`src/rtl/seg7_scan_driver.sv`:
```
// Time-multiplexed common-anode seven-segment driver with double-buffered frame data,
// per-digit enable/decimal point and leading-zero suppression.
module seg7_scan_driver #(
    parameter int NUM_DIGITS      = 8,
    parameter int TICKS_PER_DIGIT = 100000
) (
    input  logic                      clk,
    input  logic                      rst_n,
    input  logic [4*NUM_DIGITS-1:0]   data_in,
    input  logic [NUM_DIGITS-1:0]     dp_in,
    input  logic [NUM_DIGITS-1:0]     digit_en,
    input  logic                      blank_zeros,
    input  logic                      load,
    output logic                      load_ack,
    output logic [6:0]                seg,
    output logic                      dp,
    output logic [NUM_DIGITS-1:0]     anode
);

    localparam int TW = (TICKS_PER_DIGIT > 1) ? $clog2(TICKS_PER_DIGIT) : 1;
    localparam int IW = (NUM_DIGITS > 1) ? $clog2(NUM_DIGITS) : 1;
    localparam logic [TW-1:0] TICK_LAST = TW'(TICKS_PER_DIGIT - 1);
    localparam logic [IW-1:0] IDX_LAST  = IW'(NUM_DIGITS - 1);

    function automatic logic [6:0] hex_decode(input logic [3:0] nib);
        logic [6:0] s;
        case (nib)
            4'h0:    s = 7'b0000001;
            4'h1:    s = 7'b1001111;
            4'h2:    s = 7'b0010010;
            4'h3:    s = 7'b0000110;
            4'h4:    s = 7'b1001100;
            4'h5:    s = 7'b0100100;
            4'h6:    s = 7'b0100000;
            4'h7:    s = 7'b0001111;
            4'h8:    s = 7'b0000000;
            4'h9:    s = 7'b0000100;
            4'hA:    s = 7'b0001000;
            4'hB:    s = 7'b1100000;
            4'hC:    s = 7'b0110001;
            4'hD:    s = 7'b1000010;
            4'hE:    s = 7'b0110000;
            4'hF:    s = 7'b0111000;
            default: s = 7'b1111111;
        endcase
        return s;
    endfunction

    logic [TW-1:0]           tick_cnt_r;
    logic [IW-1:0]           idx_r;
    logic [4*NUM_DIGITS-1:0] pend_data_r, act_data_r;
    logic [NUM_DIGITS-1:0]   pend_dp_r, pend_en_r, act_dp_r, act_en_r;
    logic                    pend_bz_r, act_bz_r, pend_valid_r;
    logic                    load_ack_r, dp_r;
    logic [6:0]              seg_r;
    logic [NUM_DIGITS-1:0]   anode_r;

    logic                    slot_end_s, frame_end_s, zero_above_s;
    logic [NUM_DIGITS-1:0]   zblank_s, anode_s;
    logic [6:0]              seg_s;
    logic                    dp_s;

    assign slot_end_s  = (tick_cnt_r == TICK_LAST);
    assign frame_end_s = slot_end_s && (idx_r == IDX_LAST);

    // Scan position: tick within the slot and the digit being driven.
    always_ff @(posedge clk or negedge rst_n) begin
        if (!rst_n) begin
            tick_cnt_r <= {TW{1'b0}};
            idx_r      <= {IW{1'b0}};
        end else if (slot_end_s) begin
            tick_cnt_r <= {TW{1'b0}};
            idx_r      <= (idx_r == IDX_LAST) ? {IW{1'b0}} : idx_r + IW'(1);
        end else begin
            tick_cnt_r <= tick_cnt_r + TW'(1);
        end
    end

    // Pending shadow set; a load on the boundary cycle stays pending for the next frame.
    always_ff @(posedge clk or negedge rst_n) begin
        if (!rst_n) begin
            pend_data_r  <= {(4*NUM_DIGITS){1'b0}};
            pend_dp_r    <= {NUM_DIGITS{1'b0}};
            pend_en_r    <= {NUM_DIGITS{1'b0}};
            pend_bz_r    <= 1'b0;
            pend_valid_r <= 1'b0;
        end else if (load) begin
            pend_data_r  <= data_in;
            pend_dp_r    <= dp_in;
            pend_en_r    <= digit_en;
            pend_bz_r    <= blank_zeros;
            pend_valid_r <= 1'b1;
        end else if (frame_end_s) begin
            pend_valid_r <= 1'b0;
        end
    end

    // Active set only changes at the frame boundary so a frame never mixes data.
    always_ff @(posedge clk or negedge rst_n) begin
        if (!rst_n) begin
            act_data_r <= {(4*NUM_DIGITS){1'b0}};
            act_dp_r   <= {NUM_DIGITS{1'b0}};
            act_en_r   <= {NUM_DIGITS{1'b0}};
            act_bz_r   <= 1'b0;
            load_ack_r <= 1'b0;
        end else begin
            if (frame_end_s && pend_valid_r) begin
                act_data_r <= pend_data_r;
                act_dp_r   <= pend_dp_r;
                act_en_r   <= pend_en_r;
                act_bz_r   <= pend_bz_r;
            end
            load_ack_r <= frame_end_s && pend_valid_r;
        end
    end

    // Leading-zero mask: digit i blanks when it and every higher nibble are zero.
    always_comb begin
        zblank_s     = {NUM_DIGITS{1'b0}};
        zero_above_s = 1'b1;
        for (int i = NUM_DIGITS - 1; i >= 0; i--) begin
            zero_above_s = zero_above_s & (act_data_r[4*i +: 4] == 4'h0);
            zblank_s[i]  = act_bz_r & zero_above_s & (i != 0);
        end
    end

    // Next output values; tick 0 is the dead time between digits.
    always_comb begin
        seg_s   = 7'b1111111;
        dp_s    = 1'b1;
        anode_s = {NUM_DIGITS{1'b1}};
        if (tick_cnt_r != {TW{1'b0}}) begin
            for (int i = 0; i < NUM_DIGITS; i++) begin
                anode_s[i] = (idx_r != IW'(i));
            end
            seg_s = (act_en_r[idx_r] && !zblank_s[idx_r])
                    ? hex_decode(act_data_r[{idx_r, 2'b00} +: 4]) : 7'b1111111;
            dp_s  = ~(act_dp_r[idx_r] & act_en_r[idx_r]);
        end else begin
            seg_s   = 7'b1111111;
            dp_s    = 1'b1;
            anode_s = {NUM_DIGITS{1'b1}};
        end
    end

    // Output register.
    always_ff @(posedge clk or negedge rst_n) begin
        if (!rst_n) begin
            seg_r   <= 7'b1111111;
            dp_r    <= 1'b1;
            anode_r <= {NUM_DIGITS{1'b1}};
        end else begin
            seg_r   <= seg_s;
            dp_r    <= dp_s;
            anode_r <= anode_s;
        end
    end

    assign seg      = seg_r;
    assign dp       = dp_r;
    assign anode    = anode_r;
    assign load_ack = load_ack_r;

endmodule

```
`config.mk`:
```
export PLATFORM = asap7
export DESIGN_NAME = seg7_scan_driver
export DESIGN_NICKNAME = d
export VERILOG_FILES = /design/src/rtl/seg7_scan_driver.sv
export SDC_FILE = /design/constraint.sdc
export NUM_CORES = 1
export LEC_CHECK = 0
export BUFFER_PORTS_ARGS = -buffer_cell BUFx3_ASAP7_75t_R
export CORE_UTILIZATION = 55
export CORNER = TC
export DETAILED_ROUTE_END_ITERATION = 7
export MAX_ROUTING_LAYER = M5
export PLACE_DENSITY = 0.77
export SYNTH_ARGS = -nofsm -noshare
export SYNTH_HDL_FRONTEND = slang
export SYNTH_SLANG_ARGS = --single-unit
```
`constraint.sdc`:
```
# times in ps, capacitances in fF
create_clock -name clk -period 690 [get_ports clk]
set_input_delay 138 -clock clk [delete_from_list [all_inputs] [get_ports clk]]
set_output_delay 138 -clock clk [all_outputs]
set_load 2 [all_outputs]
```
==> run summary, run 1 <==
Status - complete, no violations
First-pass detailed-route iteration total - 4
Worst Hold Class - flop to flop
Slew margin rel. - 25.61%
Area Growth Syn to Fin - 19.19%
Static leakage - 85.62 nW
GRT Util Overall - 11.72%
RePlAce Congestion - 0.6357
Site Rows - 48
Syn Area/Cell - 0.1575 µm²
Setup TNS - 0 ps
Clock Path Buffers - 2
Min cycle time layout - 463.7 ps
Unique masters post-synth - 27
Worst-Margin Slew - 238.0 ps
Final Max Tran Viols - 0
R2r setup slk - 226 ps
Antenna Nets Post-Route - 0
Max IR drop VDD - 0.001469 V
Nets@finish - 842
Startpoint types - flop
Slowest CP cell - DFFASRHQNx1
Core Area - 168.7 µm²
CP max stage delay - 128 ps
Routed len/inst - 1.780 µm
Via count - 6002
Die H - 15.05 µm
Worst Path Required - 752 ps
Critical R2R Launch - idx_r[0]
Critical path peak fanout - 24
First-pass GRT wire length - 2679 µm
Final Skew - 5.357 ps
DIE WIDTH - 15.05 µm
Hold slack - 55.48 ps
Vias in the first global route - 5646
Total power - 0.4320 mW
Remaining DRCs - 0
Number of max-cap violations - 0
Synth Register Bits - 136
Number of clock sinks - 136
Post-DP HPWL - 1137 µm
Routed vias/inst - 6.684
Synth async-reset ratio - 100.0%
PortBufs - 68
Clk root buf - BUFx4
Mapped Cells - 595
Top achievable clock speed - 2.157 GHz
Largest net degree at the start of global routing - 90
Hold Fails Final Rpt - 0
Primary FF master, synth - DFFASRHQNx1
Clock transition at path regs - 15 ps
Diodes inserted - 0
WHS Endpoint - act_dp_r[4]
Cts repair resizes - 0
Seq/Total Area, Yosys - 55.03%
Num CTS Buffers - 17
Fin crit share - 67.20%
CP Capture Type - flop
Final Setup Violations - 0
Boundary pin count - 69
Netlist Area Pre-Place - 93.69 µm²
Hold-fix buffers, CTS - 0
Hold-critical path depth - 1
Worst EP arrival - 526 ps
Critical path cell sequence - INVx1, OA211x2, OR3x1, NAND2x1, AND4x1, OR5x1
Unrepaired setup endpoints after global routing - no
Hold Crit Start - pend_dp_r[4]
Fill count - 853
DR iter-0 viols - 160
Die area - 226.5 µm²
CP Class - flop to flop
R2R depth - 6
Share of cells above drive strength 1 - 26.18%
WL final - 1598 µm
H-Tree Depth - 4
Initial Util - 55.55%
Worst r2r dst - seg[3]
Clock latency reported for the late side of the worst-skew pair - 84 ps
Post-CTS Setup Bufs - 0
Most frequent cells in the layout - DFFASRHQNx1, TIEHIx1, BUFx3
Grt ovf - 0
Pwr/cell area - 3868 mW/mm²
CTS tree - built
Synth Warn # - 1
routing by layer:
layer	vias to the layer above	global-route usage [%]	wire length (µm)
M7	-	-	0
M6	0	-	0
M5	0	3.007	47
M4	57	2.419	127
M3	330	17.59	810
M2	3350	21.32	612
M1	2265	-	-
registers in the layout, summed over array words and instances (netlist names), 3 cells and up:
signal	flops
act_dp_r	8
idx_r	3
anode	8
tick_cnt_r	17
pend_data_r	32
pend_dp_r	8
act_data_r	32
act_en_r	8
seg	7
pend_en_r	8
how the worst max path moves through the flow:
| stage | start | end | slack (ps) | cells after the start |
|---|---|---|---|---|
| after floorplan | tick_cnt_r[0] | tick_cnt_r[16] | 316 | 6 |
| after global placement | idx_r[0] | seg[3] | 252 | 6 |
| after detailed placement | idx_r[0] | seg[0] | 240 | 6 |
| after CTS | idx_r[0] | seg[3] | 233 | 6 |
| after global routing | idx_r[0] | seg[3] | 215 | 6 |
| final | idx_r[0] | seg[3] | 226 | 6 |
cells in the mapped netlist, types with 5 or more instances:
library cell,instances,area (µm²)
OAI21x1,5,0.5832
AO21x1,62,5.424
AOI21x1,29,3.383
XNOR2x2,5,0.8019
OR4x1,7,0.7144
INVx1,45,1.968
XOR2x2,6,0.9623
DFFASRHQNx1,136,51.55
OA21x2,23,2.347
OR5x1,5,0.5832
AND4x1,18,1.837
NAND2x1,47,4.112
AND2x2,41,3.587
OR3x1,25,2.187
AND3x1,7,0.6124
NOR2x1,57,4.986
OA211x2,21,2.449
OR2x2,7,0.6124
BUFx2,31,2.260
worst max-delay path, delay by kind of cell (launching register included):
kind	cells	cell delay, ps
DFF	1	128
buffers and inverters	1	80
and+or+nand+nor	4	157
AOI/OAI and AO/OA	1	73
layout make-up:
class	instances	area, µm²	area share, %
repair buffers	72	6.430	5.758
multi-input cells	382	37.86	33.91
flip-flops and latches	136	51.55	46.17
inverters	45	1.968	1.763
clock inverters	5	0.4082	0.3656
well taps	96	2.799	2.507
tie cells	136	5.949	5.327
clock buffers	26	4.695	4.204
cell families after synthesis:
kind of cell | count (synthesis) | synth area share (%)
XOR/XNOR | 11 | 1.883
other | 1 | 0.04669
buffers and inverters | 76 | 4.513
flip-flops | 136 | 55.03
AND/OR/NAND/NOR | 223 | 21.88
AO/OA/AOI/OAI | 147 | 16.51
adder cells (fa/ha/maj) | 1 | 0.1401
stage by stage:
step	instances	utilization (%)	area, µm²	setup WS, ps
floorplan	730	-	99.60	315.5
global placement	867	63.18	106.6	252.3
detailed placement	867	63.18	106.6	239.9
CTS	898	66.21	111.7	233.3
global route	898	66.21	111.7	214.9
finish	898	66.21	111.7	226.3
where the power goes:
group	switching (mW)	leakage (nW)	internal, mW	total, mW
Sequential	0.00737	22.0	0.165	0.173
Clock	0.0885	7.26	0.140	0.228
Combinational	0.0179	56.4	0.0131	0.0311
Note: power is estimated with default switching activity, not from simulation.
==> run 2, diff against run 1 <==
==> constraint.sdc (replaced) <==
# times in ps, capacitances in fF
create_clock -name clk -period 460 [get_ports clk]
set_input_delay 92 -clock clk [delete_from_list [all_inputs] [get_ports clk]]
set_output_delay 92 -clock clk [all_outputs]
set_load 2 [all_outputs]
==> run 2 against run 1 <==
  * Global-route usage increased by 0.12 points
  * Register-to-register slack got worse by 160 ps
  * Non-clock buffer count increased by 6
  * Routed wire length increased by 1.3%
  * Clock-buffer cell count decreased by 4
  * Largest power group unchanged
  * Final cell count increased by 0.78%
  * Sequential power increased by 50%
  * Largest cell class unchanged
  * Clock skew increased by 0.34 ps
  * Worst setup slack got worse by 160 ps
  * Die area unchanged
  * Final area increased by 0.89%
==> run summary, run 2 (synthesis gave the netlist of run 1 again) <==
Num CTS Buffers - 17
Fin crit share - 85.30%
Most frequent cells in the layout - DFFASRHQNx1, TIEHIx1, BUFx3
Top flop regs - act_data_r (32), pend_data_r (32), tick_cnt_r (17)
Die area - 226.5 µm²
Final Skew - 5.696 ps
Startpoint types - flop
Grt ovf - 0
Worst EP arrival - 454 ps
RePlAce Congestion - 0.6373
Remaining DRCs - 0
PortBufs - 68
Sequential power share - 39.4%
Slew margin rel. - 52.45%
First-pass detailed-route iteration total - 4
Placed insts - 873
Clk root buf - BUFx4
First-pass GRT wire length - 2690 µm
Sw Ratio - 28.61%
Worst-Margin Slew - 152.2 ps
Clock power frac - 53.4%
Static leakage - 87.21 nW
WL final - 1618 µm
Routed vias/inst - 6.645
Worst Hold Class - input port to flop
Share of cells above drive strength 1 - 26.82%
H-Tree Depth - 4
Sw Pwr - 0.1879 mW
Unrepaired setup endpoints after global routing - no
Largest net degree at the start of global routing - 57
DR WL M3 - 815 µm
Final Setup Violations - 0
Core Area - 168.7 µm²
Hold Fails Final Rpt - 0
Max IR drop VDD - 0.002425 V
Clock Path Buffers - 2
CTS tree - built
Top achievable clock speed - 2.549 GHz
Via count - 6014
Clock latency reported for the late side of the worst-skew pair - 84 ps
Internal Pwr Total - 0.4686 mW
Fill count - 849
Vias in the first global route - 5571
Number of clock sinks - 136
M4 wire len - 144 µm
WL M2 - 614 µm
Multi-input combinational cell area - 37.86 µm²
Status - complete, no violations
Min cycle time layout - 392.4 ps
Pwr/cell area - 5828 mW/mm²
DIE WIDTH - 15.05 µm
DR iter-0 viols - 191
Post-DP HPWL - 1172 µm
GRT Util Overall - 11.84%
Nets@finish - 848
Initial Util - 55.55%
Hold-fix buffers, CTS - 0
CP Capture Type - flop
Routed len/inst - 1.788 µm
Hold slack - 25.05 ps
Setup TNS - 0 ps
Seq. cell area - 51.55 µm²
Die H - 15.05 µm
Post-Layout Cell Count - 905
CP Class - flop to flop
Worst Path Required - 522 ps
Combinational share of power - 7.2%
Post-CTS Setup Bufs - 0
R2r setup slk - 68 ps
Cts repair resizes - 0
Antenna Nets Post-Route - 0
Number of max-cap violations - 0
Boundary pin count - 69
Clock transition at path regs - 16 ps
Site Rows - 48
Diodes inserted - 0
Final Max Tran Viols - 0
Area Growth Syn to Fin - 20.25%
Critical path peak fanout - 6
==> run 2: area by class of cell <==
class,instances,share of cell area (%)
tie cells,136,5.280
clock inverters,10,1.087
inverters,45,1.747
multi-input cells,382,33.61
flip-flops and latches,136,45.76
repair buffers,78,6.277
clock buffers,22,3.753
well taps,96,2.485
==> run 2: critical path, stage by stage, from the launching register on <==
cell and delay (ps):
DFFASRHQNx1 79, OR5x1 70, OR5x1 67, OR5x1 67, OR4x1 48, OR2x2 28
OAI21x1 8
==> run 2: path summary, 6_finish.rpt <==
| kind | from | end | depth (start not counted) |
|---|---|---|---|
| min in group asynchronous | rst_n | pend_data_r[27] | 1 |
| worst max-delay path | tick_cnt_r[0] | tick_cnt_r[16] | 6 |
| worst min-delay path | digit_en[0] | pend_en_r[0] | 2 |
| worst max register to register | tick_cnt_r[0] | tick_cnt_r[16] | 6 |
| max in group asynchronous | rst_n | pend_data_r[7] | 2 |
| worst min register to register | pend_data_r[17] | act_data_r[17] | 1 |
==> run 2: power groups by stage <==
| stage | logic (mW) | clock network [mW] | registers [mW] |
|---|---|---|---|
| after floorplan | 0.0283 | 0 | 0.263 |
| after global placement | 0.0459 | 0 | 0.264 |
| after detailed placement | 0.0467 | 0 | 0.264 |
| after CTS | 0.0469 | 0.353 | 0.259 |
| after global routing | 0.0504 | 0.366 | 0.259 |
| final | 0.0472 | 0.351 | 0.259 |
==> run 2: per-layer routing <==
layer	share of wire (%)	global-route usage (%)
M2	38	21.58
M3	50	17.73
M4	8.9	2.645
M5	2.7	2.826
M6	0	-
M7	0	-
==> run 2: per-stage QoR <==
stage               util (%)  setup slack (ps)  area [µm²]  total power, mW
floorplan                  -             85.54       99.60           0.2911
global placement       63.56             77.97       107.2           0.3101
detailed placement     63.56             72.46       107.2           0.3111
CTS                    66.80             71.88       112.7           0.6591
global route           66.80             65.33       112.7           0.6758
finish                 66.80             67.62       112.7           0.6566
==> run 3, diff against run 2 <==
--- a/config.mk
+++ b/config.mk
@@ -11,6 +11,7 @@
 export DETAILED_ROUTE_END_ITERATION = 7
 export MAX_ROUTING_LAYER = M5
 export PLACE_DENSITY = 0.77
+export RECOVER_POWER = 50
 export SYNTH_ARGS = -nofsm -noshare
 export SYNTH_HDL_FRONTEND = slang
 export SYNTH_SLANG_ARGS = --single-unit
==> run 3 against run 2 <==
  * Maximum frequency is the same
  * Clock power is essentially flat
  * Sequential power hardly changed
  * Critical path depth is the same
  * Via count stayed put
  * First-iteration DRC count stayed put
  * Final cell count unchanged
  * Die area unchanged
  * Global-route usage did not move
  * Final area is 0.12% lower
  * Worst setup slack did not move
  * Combinational power shrank 0.8%
==> run summary, run 3 (synthesis gave the netlist of run 1 again) <==
Status - complete, no violations
Placed insts - 873
GRT Util Overall - 11.84%
Clock transition at path regs - 16 ps
Critical path cell sequence - OR5x1, OR5x1, OR5x1, OR4x1, OR2x2, OAI21x1
Max IR drop VDD - 0.002424 V
Core Area - 168.7 µm²
Final Max Tran Viols - 0
Boundary pin count - 69
CP max stage delay - 79 ps
CP Class - flop to flop
Die H - 15.05 µm
Largest net degree at the start of global routing - 57
Multi-input combinational cell area - 37.86 µm²
Setup TNS - 0 ps
Fill count - 846
Internal Pwr Total - 0.4684 mW
Worst EP arrival - 454 ps
WHS Endpoint - pend_en_r[0]
Critical R2R Launch - tick_cnt_r[0]
DIE WIDTH - 15.05 µm
Area Growth Syn to Fin - 20.11%
Seq. cell area - 51.55 µm²
Startpoint types - flop
Clock Path Buffers - 2
Number of clock sinks - 136
Diodes inserted - 0
Min cycle time layout - 392.4 ps
Sequential power share - 39.4%
Top flop regs - act_data_r (32), pend_data_r (32), tick_cnt_r (17)
H-Tree Depth - 4
WL final - 1618 µm
Clock latency reported for the late side of the worst-skew pair - 84 ps
Slowest CP cell - DFFASRHQNx1
RePlAce Congestion - 0.6373
Die area - 226.5 µm²
Via count - 6014
Total power - 0.6563 mW
Final Setup Violations - 0
Top achievable clock speed - 2.549 GHz
R2R depth - 6
Static leakage - 86.95 nW
R2r setup slk - 68 ps
Remaining DRCs - 0
First-pass GRT wire length - 2690 µm
Nets@finish - 848
Unrepaired setup endpoints after global routing - no
Clk root buf - BUFx4
Share of cells above drive strength 1 - 26.82%
Most frequent cells in the layout - DFFASRHQNx1, TIEHIx1, BUFx3
Routed vias/inst - 6.645
Site Rows - 48
Slew margin rel. - 17.96%
Post-Layout Cell Count - 905
First-pass detailed-route iteration total - 4
CTS tree - built
Num CTS Buffers - 17
Hold-critical path depth - 2
Pwr/cell area - 5832 mW/mm²
Hold-fix buffers, CTS - 0
Most Frequent Cell on Critical Path - OR5x1
Clock power frac - 53.4%
Sw Pwr - 0.1878 mW
Post-CTS Setup Bufs - 0
CP Capture Type - flop
Post-DP HPWL - 1172 µm
Hold Crit Start - digit_en[0]
Critical path peak fanout - 6
Worst Hold Class - input port to flop
Final Skew - 5.696 ps
Cts repair resizes - 0
Antenna Nets Post-Route - 0
Sw Ratio - 28.62%
Vias in the first global route - 5571
Hold Fails Final Rpt - 0
Worst r2r dst - tick_cnt_r[16]
Worst-Margin Slew - 262.5 ps
Worst Path Required - 522 ps
Combinational share of power - 7.1%
Grt ovf - 0
Initial Util - 55.55%
PortBufs - 68
Number of max-cap violations - 0
DR iter-0 viols - 191
Fin crit share - 85.30%
Routed len/inst - 1.788 µm
## run 3: worst max-delay path, delay by kind of cell, from the launching register on
kind / cells / cell delay, ps
AND/OR/NAND/NOR: 5 / 281
flip-flops: 1 / 79
AO/OA/AOI/OAI: 1 / 8
## run 3: metrics by stage
stage	cell area [µm²]	hold WS (ps)	setup slack [ps]	utilization, %
CTS	112.7	22.87	71.88	66.80
finish	112.5	25.05	67.62	66.72
floorplan	99.60	58.17	85.54	-
detailed placement	107.2	59.46	72.46	63.56
global placement	107.2	59.53	77.97	63.56
global route	112.5	19.82	65.33	66.72
## run 3: area by class of cell
class | instances | share of cell area, %
Tie cell | 136 | 5.286
Timing Repair Buffer | 78 | 6.167
Sequential cell | 136 | 45.82
Clock inverter | 10 | 1.088
Multi-Input combinational cell | 382 | 33.65
Inverter | 45 | 1.749
Clock buffer | 22 | 3.757
Tap cell | 96 | 2.488
## run 3: routing by layer
layer | global-route usage [%] | wire (µm) | share of wire [%] | up-vias
M5 | 2.826 | 44 | 2.7 | 0
M6 | - | 0 | 0 | 0
M3 | 17.73 | 815 | 50 | 341
M1 | - | - | - | 2278
M2 | 21.58 | 614 | 38 | 3341
M4 | 2.645 | 144 | 8.9 | 54
M7 | - | 0 | 0 | -
## run 3: power groups by stage
stage / clock network [mW] / logic [mW] / registers, mW
after CTS: 0.353 / 0.0469 / 0.259
after global placement: 0 / 0.0459 / 0.264
after floorplan: 0 / 0.0283 / 0.263
final: 0.351 / 0.0468 / 0.259
after global routing: 0.366 / 0.0500 / 0.259
after detailed placement: 0 / 0.0467 / 0.264
## run 3: how the worst max path moves through the flow
stage / slack (ps) / cells after the start / to / start
finish: 68 / 6 / tick_cnt_r[16] / tick_cnt_r[0]
global route: 65 / 6 / tick_cnt_r[16] / tick_cnt_r[0]
global placement: 78 / 6 / tick_cnt_r[16] / tick_cnt_r[0]
floorplan: 86 / 6 / tick_cnt_r[16] / tick_cnt_r[0]
CTS: 72 / 6 / tick_cnt_r[16] / tick_cnt_r[0]
detailed placement: 72 / 6 / tick_cnt_r[16] / tick_cnt_r[0]
